===== src/rtl/mem_wb_load.sv =====
// ---------------------------------------------------------------------------
// mem_wb_load
//   MEM->WB stage, read side of the data-memory path. Loads issue a level
//   read request to data memory and hold the pipeline (o_stall) until
//   i_dm_rvalid returns. The returned word is aligned and sign/zero-extended,
//   then registered into WB together with the latched rd and enables.
//   Non-loads pass i_alu_out_MEM into WB in one cycle. The WB data output
//   also feeds the WB->EX forwarding path.
//
// Parameters
//   TIMEOUT        WAIT cycles before a pending load is aborted (0 = never)
//
// Ports
//   clk, rst             clock; asynchronous active-high reset
//   i_mem_valid          MEM stage holds a valid instruction
//   i_is_load_MEM[2:0]   000 none,001 LW,010 LH,011 LB,100 LHU,101 LBU,
//                        110 FLW,111 reserved (treated as none)
//   i_alu_out_MEM[31:0]  load byte address, or result for non-loads
//   i_rd_addr_MEM[5:0]   destination register ([5] selects FP file)
//   i_wb_en_MEM          integer writeback enable
//   i_fwb_en_MEM         FP writeback enable
//   o_dm_req             DM read request, held until i_dm_rvalid
//   o_dm_addr[31:0]      DM word address
//   i_dm_rdata[31:0]     DM read data, qualified by i_dm_rvalid
//   i_dm_rvalid          DM read data valid (single-cycle pulse)
//   o_stall              freeze IF..MEM this cycle
//   o_wb_data_WB[31:0]   WB write data / WB forward value
//   o_rd_addr_WB[5:0]    WB destination register
//   o_wb_en_WB           integer writeback strobe
//   o_fwb_en_WB          FP writeback strobe
//   o_load_err           single-cycle pulse on misaligned load or timeout
// ---------------------------------------------------------------------------
module mem_wb_load #(
   parameter int unsigned TIMEOUT = 255
) (
   input  logic        clk,
   input  logic        rst,
   input  logic        i_mem_valid,
   input  logic [2:0]  i_is_load_MEM,
   input  logic [31:0] i_alu_out_MEM,
   input  logic [5:0]  i_rd_addr_MEM,
   input  logic        i_wb_en_MEM,
   input  logic        i_fwb_en_MEM,
   output logic        o_dm_req,
   output logic [31:0] o_dm_addr,
   input  logic [31:0] i_dm_rdata,
   input  logic        i_dm_rvalid,
   output logic        o_stall,
   output logic [31:0] o_wb_data_WB,
   output logic [5:0]  o_rd_addr_WB,
   output logic        o_wb_en_WB,
   output logic        o_fwb_en_WB,
   output logic        o_load_err
);

   localparam logic [0:0] S_IDLE = 1'b0;
   localparam logic [0:0] S_WAIT = 1'b1;

   localparam logic [2:0] LD_NONE = 3'b000;
   localparam logic [2:0] LD_LW   = 3'b001;
   localparam logic [2:0] LD_LH   = 3'b010;
   localparam logic [2:0] LD_LB   = 3'b011;
   localparam logic [2:0] LD_LHU  = 3'b100;
   localparam logic [2:0] LD_LBU  = 3'b101;
   localparam logic [2:0] LD_FLW  = 3'b110;
   localparam logic [2:0] LD_RSVD = 3'b111;

   // Counter only needs to reach TIMEOUT; with TIMEOUT=0 it is a dummy bit.
   localparam int unsigned CW     = (TIMEOUT > 0) ? $clog2(TIMEOUT + 1) : 1;
   localparam logic [CW-1:0] TO_VAL = CW'(TIMEOUT);
   localparam bit         TO_EN  = (TIMEOUT != 0);

   // State
   logic [0:0]    r_state;
   logic [CW-1:0] r_cnt;

   // Load context latched at issue (MEM inputs are not trusted during WAIT)
   logic [31:2]   r_waddr;
   logic [1:0]    r_off;
   logic [2:0]    r_type;
   logic [5:0]    r_lrd;
   logic          r_lwb;
   logic          r_lfwb;

   // WB stage registers
   logic [31:0]   r_wb_data;
   logic [5:0]    r_rd;
   logic          r_wb_en;
   logic          r_fwb_en;
   logic          r_load_err;

   // Combinational decode
   logic          w_is_load;
   logic          w_misalign;
   logic          w_issue;
   logic          w_wait;
   logic          w_done;
   logic          w_timeout;
   logic [7:0]    w_byte;
   logic [15:0]   w_half;
   logic [31:0]   w_ext;

   assign w_is_load = i_mem_valid &&
                      (i_is_load_MEM != LD_NONE) && (i_is_load_MEM != LD_RSVD);

   always_comb begin
      w_misalign = 1'b0;
      case (i_is_load_MEM)
         LD_LW, LD_FLW: w_misalign = (i_alu_out_MEM[1:0] != 2'b00);
         LD_LH, LD_LHU: w_misalign = i_alu_out_MEM[0];
         default:       w_misalign = 1'b0;
      endcase
   end

   assign w_wait    = (r_state == S_WAIT);
   assign w_issue   = (r_state == S_IDLE) && w_is_load && !w_misalign;
   // Response arriving on the timeout cycle still completes the load.
   assign w_done    = w_wait && i_dm_rvalid;
   assign w_timeout = TO_EN && w_wait && (r_cnt == TO_VAL) && !i_dm_rvalid;

   // Request is combinational on the issue cycle so DM sees it one cycle
   // earlier; in WAIT the address comes from the latched copy.
   assign o_dm_req  = w_issue || w_wait;
   assign o_dm_addr = w_issue ? {i_alu_out_MEM[31:2], 2'b00} :
                      w_wait  ? {r_waddr, 2'b00} : 32'h0;
   assign o_stall   = w_issue || (w_wait && !i_dm_rvalid && !w_timeout);

   // Lane select within the returned word
   assign w_byte = i_dm_rdata[{r_off, 3'b000} +: 8];
   assign w_half = i_dm_rdata[{r_off[1], 4'b0000} +: 16];

   always_comb begin
      w_ext = i_dm_rdata;
      case (r_type)
         LD_LH:   w_ext = {{16{w_half[15]}}, w_half};
         LD_LHU:  w_ext = {16'h0, w_half};
         LD_LB:   w_ext = {{24{w_byte[7]}}, w_byte};
         LD_LBU:  w_ext = {24'h0, w_byte};
         default: w_ext = i_dm_rdata;      // LW / FLW
      endcase
   end

   always_ff @(posedge clk or posedge rst) begin
      if (rst) begin
         r_state    <= S_IDLE;
         r_cnt      <= '0;
         r_waddr    <= '0;
         r_off      <= '0;
         r_type     <= LD_NONE;
         r_lrd      <= '0;
         r_lwb      <= 1'b0;
         r_lfwb     <= 1'b0;
         r_wb_data  <= '0;
         r_rd       <= '0;
         r_wb_en    <= 1'b0;
         r_fwb_en   <= 1'b0;
         r_load_err <= 1'b0;
      end else begin
         r_load_err <= 1'b0;
         if (r_state == S_IDLE) begin
            if (w_is_load) begin
               // Loads never retire from IDLE: strobes stay low.
               r_wb_en  <= 1'b0;
               r_fwb_en <= 1'b0;
               if (w_misalign) begin
                  r_load_err <= 1'b1;
               end else begin
                  r_waddr <= i_alu_out_MEM[31:2];
                  r_off   <= i_alu_out_MEM[1:0];
                  r_type  <= i_is_load_MEM;
                  r_lrd   <= i_rd_addr_MEM;
                  // FLW targets the FP file only.
                  r_lwb   <= (i_is_load_MEM == LD_FLW) ? 1'b0 : i_wb_en_MEM;
                  r_lfwb  <= i_fwb_en_MEM;
                  r_cnt   <= '0;
                  r_state <= S_WAIT;
               end
            end else begin
               r_wb_data <= i_alu_out_MEM;
               r_rd      <= i_rd_addr_MEM;
               r_wb_en   <= i_wb_en_MEM  & i_mem_valid;
               r_fwb_en  <= i_fwb_en_MEM & i_mem_valid;
            end
         end else begin
            if (w_done) begin
               r_wb_data <= w_ext;
               r_rd      <= r_lrd;
               r_wb_en   <= r_lwb;
               r_fwb_en  <= r_lfwb;
               r_cnt     <= '0;
               r_state   <= S_IDLE;
            end else if (w_timeout) begin
               r_wb_en    <= 1'b0;
               r_fwb_en   <= 1'b0;
               r_load_err <= 1'b1;
               r_cnt      <= '0;
               r_state    <= S_IDLE;
            end else begin
               r_wb_en  <= 1'b0;
               r_fwb_en <= 1'b0;
               r_cnt    <= r_cnt + 1'b1;
            end
         end
      end
   end

   assign o_wb_data_WB = r_wb_data;
   assign o_rd_addr_WB = r_rd;
   assign o_wb_en_WB   = r_wb_en;
   assign o_fwb_en_WB  = r_fwb_en;
   assign o_load_err   = r_load_err;

endmodule


===== config.mk =====
export PLATFORM = asap7
export DESIGN_NAME = mem_wb_load
export DESIGN_NICKNAME = d
export VERILOG_FILES = /design/src/rtl/mem_wb_load.sv
export SDC_FILE = /design/constraint.sdc
export NUM_CORES = 1
export LEC_CHECK = 0
export BUFFER_PORTS_ARGS = -buffer_cell BUFx2_ASAP7_75t_R
export CAP_MARGIN = 0
export CORE_MARGIN = 0.5
export CORE_UTILIZATION = 46
export CORNER = BC
export CTS_CLUSTER_SIZE = 30
export DETAILED_ROUTE_END_ITERATION = 10
export GPL_TIMING_DRIVEN = 0
export PLACE_DENSITY = 0.71
export SYNTH_ARGS = -nofsm -noshare
export SYNTH_HDL_FRONTEND = slang
export SYNTH_SLANG_ARGS = --single-unit
export TNS_END_PERCENT = 30

===== constraint.sdc =====
# times in ps, capacitances in fF
create_clock -name clk -period 290 [get_ports clk]
set_clock_uncertainty 10 [all_clocks]
set_input_delay 43.5 -clock clk [delete_from_list [all_inputs] [get_ports clk]]
set_output_delay 43.5 -clock clk [all_outputs]
set_load 1 [all_outputs]

==> flow_summary.ini, run 1 <==
[floorplan]
core_um2 = 178
rows = 49
die_h_um = 14.5
die_x_um = 14.5
die_area_um2 = 210
start_util_pct = 47.1
io_pins = 154

[placed_design]
placed_cell_area_um2 = 102
dp_cells = 959
hpwlAfterDp_mm = 1.66
port_buffers = 149
place_congestion = 0.581

[job]
cap_violations = 0

[drt]
final_antenna_net_count = 0
drt_pass1_iterations = 4
wl_mm = 2.12
drc_errors = 0
viasPerCell = 6.85
drtIter0Drc = 162
post_drt_wl_per_cell_um = 2.07
vias = 7017

[setup_path]
crit_path_start_kind = register
cp.required_ps = 237
arrival_ps = 232
critical_path.max_stage_delay_ps = 54
critPathKind = register to output pin
rr_startpoint = r_off[1]
reg2reg_to = o_wb_data_WB[16]
crit_chain = NAND2x1 > AO21x1 > OR3x1 > BUFx3 > BUFx12f > BUFx12f > OAI22x1 > BUFx3
r2r_slack_ps = 67
end_kind = output pin
crit_path_top_delay_cell = DFFASRHQNx1
cp_max_fo = 10
rr_worst_depth = 6

[outcome]
status = completed

[timing]
period_minus_slack_ps = 285
fmax_mhz = 3510
setup_viol = 0
max_slew_margin_pct = 71.5
hold_viol_final = 0
slew_viol_final = 0
rsz0062_at_grt = yes
period_share_pct = 98.3
tightest_slew_ps = 91.1

[clock_network]
cts_buffers = 9
cts_sinks = 93
cts_max_path_buffers = 2
cts_root_buf = BUFx4
clk_pin_slew_worst_paths_ps = 21
cts_tree = built
htreeDepth = 3
clk_latency_ps = 49

[power_and_ir_drop]
p_per_area_nw_per_um2 = 18600
p_leak_nw = 53.9
ir_worst_vdd_mv = 4.89

[logic_synthesis]
async_flop_share_pct = 100
synth_area_um2 = 83.8
synthTopCellsByCount = DFFASRHQNx1, NAND2x1, INVx1
ys_types = 34
seq_area_frac_synth_pct = 42.1
synthSimpleGateAreaFrac_pct = 15.4
yosys_warnings = 1
synthAdderAreaFrac_pct = 0
netlist_top_cells_area = DFFASRHQNx1, NAND2x1, OAI22x1
ys_ff_latch = 93
synth_top_flop_cell = DFFASRHQNx1
synth_compound_area_share_pct = 31.9
yosysTopAreaCellShare_pct = 42.1
yosys.area.top_type = DFFASRHQNx1
synthCells = 617
synth_comb_area_leader = compound AO/OA/AOI/OAI gates
syn_area_per_cell_um2 = 0.136
synth_xor_area_share_pct = 0.191

[global_route]
grt_usage_pct = 12.4
grt_max_degree = 40
grt_pass1_wl_mm = 3.31
grt_overflow = 0
first_global_vias = 6575

[hold_path]
hold-path-endpoint = o_wb_en_WB
min_from = i_dm_rvalid
hold_class = input pin to register
holdPathStages = 2

[cells_and_area]
fin_cells = 1025
fin_area_um2 = 109
final_nets = 1001
syn2layout_area_growth_pct = 29.6
antenna_cells = 0
layout-drive-gt1-share_pct = 41.0
## worst max-delay path by stage
stage / to / from / slack (ps) / cells after the start
floorplan: o_dm_addr[11] / i_is_load_MEM[1] / 58 / 8
global placement: r_waddr[6] / rst / 4 / 2
detailed placement: o_dm_addr[31] / i_alu_out_MEM[1] / 25 / 9
CTS: o_dm_addr[14] / r_state / 0.2 / 8
global route: o_stall / r_cnt[0] / -3 / 6
finish: o_dm_addr[14] / r_state / 5 / 8
## report_power, final
group	internal, W	switching [W]
combinational	0.000489	0.000507
sequential	0.000621	0.0000994
clock	0.000134	0.000171
## kinds of logic after synthesis
kind of cell,count (synthesis)
other,2
flip-flops,93
AND/OR/NAND/NOR,145
XOR/XNOR,1
buffers and inverters,143
AO/OA/AOI/OAI,233
## state kept, by name, indices dropped and copies added, names as in the netlist, 2 cells and up
signal        count
o_rd_addr_WB      6
r_waddr          30
r_type            3
r_lrd             6
r_cnt             8
o_wb_data_WB     32
r_off             2
## layout by cell type, fill, tap and decap left out, drive strengths merged
cell	synthesis	routed
BUF	51	264
INV	92	96
NAND2	94	94
DFFASRHQN	93	93
TIEHI	1	93
OA21	56	56
OAI22	45	45
AO21	44	44
OA211	33	33
OR3	21	21
OAI21	16	16
AOI21	16	16
AO32	11	11
OR2	8	8
AND2	7	7
NOR2	6	6
AO22	4	4
AND3	3	3
OR4	3	3
AOI22	3	3
OA22	3	3
TIELO	1	2
NAND3	1	1
NOR3	1	1
AND4	1	1
XNOR2	1	1
AO221	1	1
OA31	1	1
## critical path, delay by kind of cell (launching register included)
family          cells  cell delay (ps)
buf+inv             4               63
flops               1               54
simple gates        2               31
compound gates      2               30
## final cells by class
| type | instances | area (um2) |
|---|---|---|
| plain buffers | 50 | 4.96 |
| clock buffers | 12 | 1.46 |
| clock inverters | 4 | 0.335 |
| fillers | 977 | 69.3 |
| inverters | 92 | 4.05 |
| multi-input cells | 379 | 39.9 |
| flip-flops and latches | 93 | 35.3 |
| well taps | 98 | 2.86 |
| tie cells | 95 | 4.16 |
| repair buffers | 202 | 15.6 |
## layer usage
| layer | routed length (um) | global-route usage, % | up-vias | part of all wire, % |
|---|---|---|---|---|
| M7 | 0 | 0 | - | 0 |
| M3 | 1040 | 24.5 | 517 | 49 |
| M5 | 66 | 3.36 | 0 | 3.1 |
| M2 | 751 | 30.5 | 3813 | 35 |
| M4 | 263 | 2.59 | 83 | 12 |
| M1 | - | - | 2604 | - |
| M6 | 0 | 0 | 0 | 0 |
## repair_timing
item,in CTS,in global routing
gates resized for setup,9,22
hold buffers,42,0
setup buffers,4,5
endpoints found under the hold margin,48,0
setup endpoints to repair,29,26
pin swaps,1,3
cloned,0,0
## metrics by stage
| step | hold slack [ps] | power, W | setup slack, ps | utilization [%] | setup TNS (ps) |
|---|---|---|---|---|---|
| 2_1_floorplan | 27.2 | 0.00145 | 57.9 | - | 0 |
| 3_3_place_gp | 28.6 | 0.00168 | 4.31 | 57.1 | 0 |
| 3_5_place_dp | 28.6 | 0.00169 | 25.1 | 57.5 | 0 |
| 4_1_cts | 2.90 | 0.00201 | 0.211 | 60.6 | 0 |
| 5_1_grt | 1.85 | 0.00209 | -2.92 | 61.0 | -31.7 |
| 6_report | 4.15 | 0.00202 | 4.80 | 61.0 | 0 |
(Power assumes the default switching activity.)
==> inputs of run 2 (changes only) <==
--- a/config.mk
+++ b/config.mk
@@ -14,6 +14,7 @@
 export DETAILED_ROUTE_END_ITERATION = 10
 export GPL_TIMING_DRIVEN = 0
 export PLACE_DENSITY = 0.71
+export REMOVE_ABC_BUFFERS = 1
 export SYNTH_ARGS = -nofsm -noshare
 export SYNTH_HDL_FRONTEND = slang
 export SYNTH_SLANG_ARGS = --single-unit
==> constraint.sdc (replaced) <==
# times in ps, capacitances in fF
create_clock -name clk -period 370 [get_ports clk]
set_clock_uncertainty 10 [all_clocks]
set_input_delay 55.5 -clock clk [delete_from_list [all_inputs] [get_ports clk]]
set_output_delay 55.5 -clock clk [all_outputs]
set_load 1 [all_outputs]
==> run 2 against run 1 <==
Utilization down 4.0 points; count of clock-buffer cells in the layout up 2; setup slack better by 2.4 ps; sequential share of layout area is 2.3 points higher; register-to-register slack lost 31 ps; worst hold slack improved by 2.3 ps; cell area shrank 6.5%; global-route usage is 1.2 points lower; sequential cell count is the same; routed wire length decreased by 9.8%; largest power group unchanged.
==> flow_summary.ini, run 2 (synthesized netlist as in run 1, its figures left out) <==
[power_and_ir_drop]
combPwrFrac_pct = 46.7
p_int_w = 0.000953
pwr-share-seq_pct = 37.9
p_sw_share_pct = 38.0
p_switching_w = 0.000585
pwr-share-clk_pct = 15.4
ir_worst_vdd_mv = 3.79
p_leak_nw = 48.1
p_per_area_nw_per_um2 = 15200

[global_route]
top_usage_layer = M2
grt_max_degree = 63
first_global_vias = 6408
grt_overflow = 0
gr-usage-m2_pct = 25.3
use_m3_pct = 22.5
grtUsagem4_pct = 2.04
grt_usage_pct = 11.2
grt_pass1_wl_mm = 3.04

[floorplan]
start_util_pct = 47.1
io_pins = 154
core_um2 = 178
die_h_um = 14.5
rows = 49
die_x_um = 14.5
die_area_um2 = 210

[setup_path]
cp_max_fo = 62
end_kind = output pin
crit_chain = BUFx12 > NAND2x1 > AO21x2 > OR3x4 > BUFx16f > OAI22x1 > BUFx2
crit_path_start_kind = register
arrival_ps = 297
cp.required_ps = 305
critPathKind = register to output pin
critical_path.max_stage_delay_ps = 49
crit_path_top_delay_cell = DFFASRHQNx1

[placed_design]
place_congestion = 0.543
dp_cells = 915
port_buffers = 151
hpwlAfterDp_mm = 1.36

[hold_path]
hold_class = input pin to register

[timing]
fmax_mhz = 2760
slew_viol_final = 0
period_share_pct = 98.1
tns_ps = 0
rsz0062_at_grt = no
period_minus_slack_ps = 363
max_slew_margin_pct = 28.3
setup_viol = 0
tightest_slew_ps = 229
hold_viol_final = 0

[cells_and_area]
final_nets = 912
layout_commonest_cell = BUFx2
syn2layout_area_growth_pct = 21.1
largest_reg_flops = 32
layout-drive-gt1-share_pct = 35.0
mostFrequentLayoutCells = BUFx2, NAND2x1, DFFASRHQNx1, TIEHIx1, INVx1
antenna_cells = 0
fin_cells = 936

[drt]
final_antenna_net_count = 0
drc_errors = 0
wl_mm = 1.92
post_drt_wl_per_cell_um = 2.05
drtIter0Drc = 163
viasPerCell = 6.98
vias = 6530
drt_pass1_iterations = 3

[clock_network]
cts_sinks = 93
clk_latency_ps = 50
cts_max_path_buffers = 2
htreeDepth = 3
cts_root_buf = BUFx4
holdBufCountCts = 0
cts_buffers = 9
cts_tree = built
clk_pin_slew_worst_paths_ps = 22

[job]
cap_violations = 0

[outcome]
status = completed
[run 2: power by group through the flow]
stage | clock network [W] | logic (W) | registers, W
floorplan | 0 | 0.000541 | 0.000603
global placement | 0 | 0.000718 | 0.000615
detailed placement | 0 | 0.000708 | 0.000597
CTS | 0.000239 | 0.000716 | 0.000583
global route | 0.000250 | 0.000751 | 0.000589
finish | 0.000237 | 0.000719 | 0.000583
[run 2: routing by layer]
| layer | share of wire (%) | vias up | wire length [um] |
|---|---|---|---|
| M4 | 7.5 | 98 | 143 |
| M3 | 48 | 392 | 928 |
| M5 | 6.1 | 0 | 117 |
| M1 | - | 2430 | - |
| M2 | 38 | 3610 | 727 |
| M7 | 0 | - | 0 |
| M6 | 0 | 0 | 0 |
[run 2: worst paths after layout]
check	slack (ps)	depth (start not counted)	start	end
worst max-delay path	7	7	r_state	o_dm_addr[30]
worst min-delay path	6	2	i_wb_en_MEM	o_wb_en_WB
worst max register to register	36	5	r_off[1]	o_wb_data_WB[18]
worst min register to register	29	1	o_wb_data_WB[26]	o_wb_data_WB[26]
max in group asynchronous	265	3	rst	o_wb_data_WB[17]
min in group asynchronous	15	2	rst	r_lrd[3]
[run 2: repair_timing]
item,in CTS,in global routing
cloned,2,0
pin swaps,1,1
setup buffers,2,1
endpoints found under the hold margin,0,0
resized for setup,0,2
endpoints found under the setup margin,29,9
[run 2: metrics by stage]
stage,power [W],setup slack (ps),hold slack (ps),cell area (um2),util (%)
after floorplan,0.00114,-302,27.3,83.3,-
after global placement,0.00133,-414,28.5,97.2,54.6
after detailed placement,0.00130,-2.53,28.9,99.2,55.8
after CTS,0.00154,20.4,4.64,101,57.0
after global routing,0.00159,2.68,2.61,101,57.0
final,0.00154,7.21,6.46,101,57.0
[run 2: area by class of cell]
cell class | instances | area [um2]
fillers | 985 | 76.4
tie cells | 95 | 4.16
flip-flops and latches | 93 | 35.3
clock buffers | 14 | 1.59
repair buffers | 161 | 13.3
multi-input cells | 381 | 40.1
inverters | 92 | 4.05
well taps | 98 | 2.86
clock inverters | 2 | 0.190
[run 2: critical path: cells and delay by family, from the launching register on]
kind / cells / cell delay (ps)
AO/OA/AOI/OAI: 2 / 52
buffers and inverters: 3 / 60
flip-flops: 1 / 49
AND/OR/NAND/NOR: 2 / 44
==> inputs of run 3 (changes only) <==
--- a/config.mk
+++ b/config.mk
@@ -7,6 +7,7 @@
 export LEC_CHECK = 0
 export BUFFER_PORTS_ARGS = -buffer_cell BUFx2_ASAP7_75t_R
 export CAP_MARGIN = 0
+export CORE_ASPECT_RATIO = 0.8
 export CORE_MARGIN = 0.5
 export CORE_UTILIZATION = 46
 export CORNER = BC
@@ -14,6 +15,7 @@
 export DETAILED_ROUTE_END_ITERATION = 10
 export GPL_TIMING_DRIVEN = 0
 export PLACE_DENSITY = 0.71
+export RECOVER_POWER = 25
 export REMOVE_ABC_BUFFERS = 1
 export SYNTH_ARGS = -nofsm -noshare
 export SYNTH_HDL_FRONTEND = slang
==> run 3 against run 2 <==
The flow now finishes with violations (setup timing); power grew 0.34%; first-iteration DRC count shrank 18%; cell area decreased by 0.86%; sequential power about the same; critical path type unchanged; critical endpoint is now o_dm_addr[26]; largest power group unchanged.
==> flow_summary.ini, run 3 (synthesized netlist as in run 1, its figures left out) <==
[setup_path]
path_buf_inv = 3
rr_worst_depth = 5
cp.depth = 7
critPathKind = register to output pin
reg2reg_to = o_wb_data_WB[6]
crit_chain = BUFx10 > NAND2x1 > AO21x1 > OR3x4 > BUFx16f > OAI22x1 > BUFx2
crit_path_start_kind = register
critPathTopFamily = buffers and inverters
end_kind = output pin
crit_path_top_delay_cell = DFFASRHQNx1
cp_max_fo = 59
critical_path.max_stage_delay_ps = 48
cp-startpoint = r_state
rr_startpoint = r_state
arrival_ps = 311
cp.required_ps = 305
cp-endpoint = o_dm_addr[26]
r2r_slack_ps = 37

[cells_and_area]
syn2layout_area_growth_pct = 20.0
largest_reg_flops = 32
layout-drive-gt1-share_pct = 34.6
final_util_pct = 56.4
layout_commonest_cell = BUFx2
mostFrequentLayoutCells = BUFx2, NAND2x1, DFFASRHQNx1, TIEHIx1, INVx1
final_nets = 911
antenna_cells = 0
fin_cells = 925

[floorplan]
io_pins = 154
die_h_um = 13.1
die_area_um2 = 210
die_x_um = 16.1
start_util_pct = 47.0
core_um2 = 178
rows = 44

[hold_path]
hold_class = input pin to register

[clock_network]
cts_buffers = 9
cts_root_buf = BUFx4
cts_sinks = 93
cts_resized = 0
clk_pin_slew_worst_paths_ps = 22
cts_tree = built
clk_latency_ps = 50
htreeDepth = 3
cts_max_path_buffers = 2

[job]
cap_violations = 0

[timing]
setup_viol = 8
period_share_pct = 102
slew_viol_final = 0
max_slew_margin_pct = 30.2
rsz0062_at_grt = no
hold_viol_final = 0
tightest_slew_ps = 223
worst_slack_ps = -6.85
fmax_mhz = 2650
period_minus_slack_ps = 377

[global_route]
grt_pass1_wl_mm = 2.91
grt_max_degree = 60
grt_usage_pct = 10.8
first_global_vias = 6062
grt_overflow = 0

[placed_design]
port_buffers = 151
place_congestion = 0.569
hpwlAfterDp_mm = 1.36
dp_cells = 905

[drt]
final_antenna_net_count = 0
post_drt_wl_per_cell_um = 2.04
drtIter0Drc = 134
wl_mm = 1.88
viasPerCell = 7.13
drc_errors = 0
vias = 6592
drt_pass1_iterations = 4

[outcome]
failed_checks = setup timing
status = finished with violations

[power_and_ir_drop]
p_per_area_nw_per_um2 = 15300
p_leak_nw = 47.4
ir_worst_vdd_mv = 3.89
==> run 3: changes by cell type in the layout (fill, tap and decap cells not counted), sizes merged <==
cell  delta
INV      +1
BUF      -2
==> run 3: through the flow <==
stage / instance area (um2) / TNS (ps) / hold slack (ps) / setup WS (ps) / power [W]
after CTS: 101 / 0 / 4.49 / 7.07 / 0.00155
final: 101 / -36.9 / 5.67 / -6.85 / 0.00154
after floorplan: 83.3 / -27243 / 27.3 / -302 / 0.00114
after detailed placement: 98.8 / -408 / 28.7 / -24.8 / 0.00130
after global routing: 101 / 0 / 3.57 / 1.76 / 0.00160
after global placement: 96.9 / -38714 / 28.6 / -403 / 0.00133
==> run 3: layout make-up <==
cell class | instances | area [um2]
tie cells | 95 | 4.16
inverters | 92 | 4.04
well taps | 88 | 2.57
clock inverters | 3 | 0.277
fillers | 986 | 77.7
flip-flops and latches | 93 | 35.3
repair buffers | 160 | 12.5
multi-input cells | 381 | 40.1
clock buffers | 13 | 1.68
==> run 3: repair_timing <==
| item | CTS | global route |
|---|---|---|
| cloned | 1 | 1 |
| hold buffers | 0 | 0 |
| endpoints found under the hold margin | 0 | 0 |
| setup buffers | 1 | 1 |
| endpoints found under the setup margin | 41 | 12 |
| pin swaps | 1 | 1 |
==> run 3: worst reg2reg max path: stages, from the launching register on <==
cell	delay [ps]
DFFASRHQNx1	48
BUFx10	24
NOR2x1	35
NOR2x1	95
OA211x2	94
AOI21x1	11
==> run 3: power by group <==
| group | switching [W] | leakage (nW) | total (W) | internal, W |
|---|---|---|---|---|
| clock | 0.000133 | 1.58 | 0.000251 | 0.000119 |
| sequential | 0.0000957 | 11.0 | 0.000583 | 0.000487 |
| combinational | 0.000355 | 34.8 | 0.000709 | 0.000354 |
==> run 3: layer usage <==
layer  GRT usage (%)  wire (um)  part of all wire, %
M3              21.1        896                   48
M5              2.97         63                  3.3
M2              25.7        722                   38
M7                 0          0                    0
M4              3.06        201                   11
M6                 0          0                    0
==> run 3: worst min path at each step <==
stage                                 from                to  slack (ps)  depth (start not counted)
after CTS                      i_wb_en_MEM        o_wb_en_WB           4                          2
after detailed placement  o_wb_data_WB[23]  o_wb_data_WB[23]          29                          1
after global placement    o_wb_data_WB[23]  o_wb_data_WB[23]          29                          1
final                          i_wb_en_MEM        o_wb_en_WB           6                          2
after global routing           i_wb_en_MEM        o_wb_en_WB           4                          2
after floorplan            o_wb_data_WB[7]   o_wb_data_WB[7]          27                          1
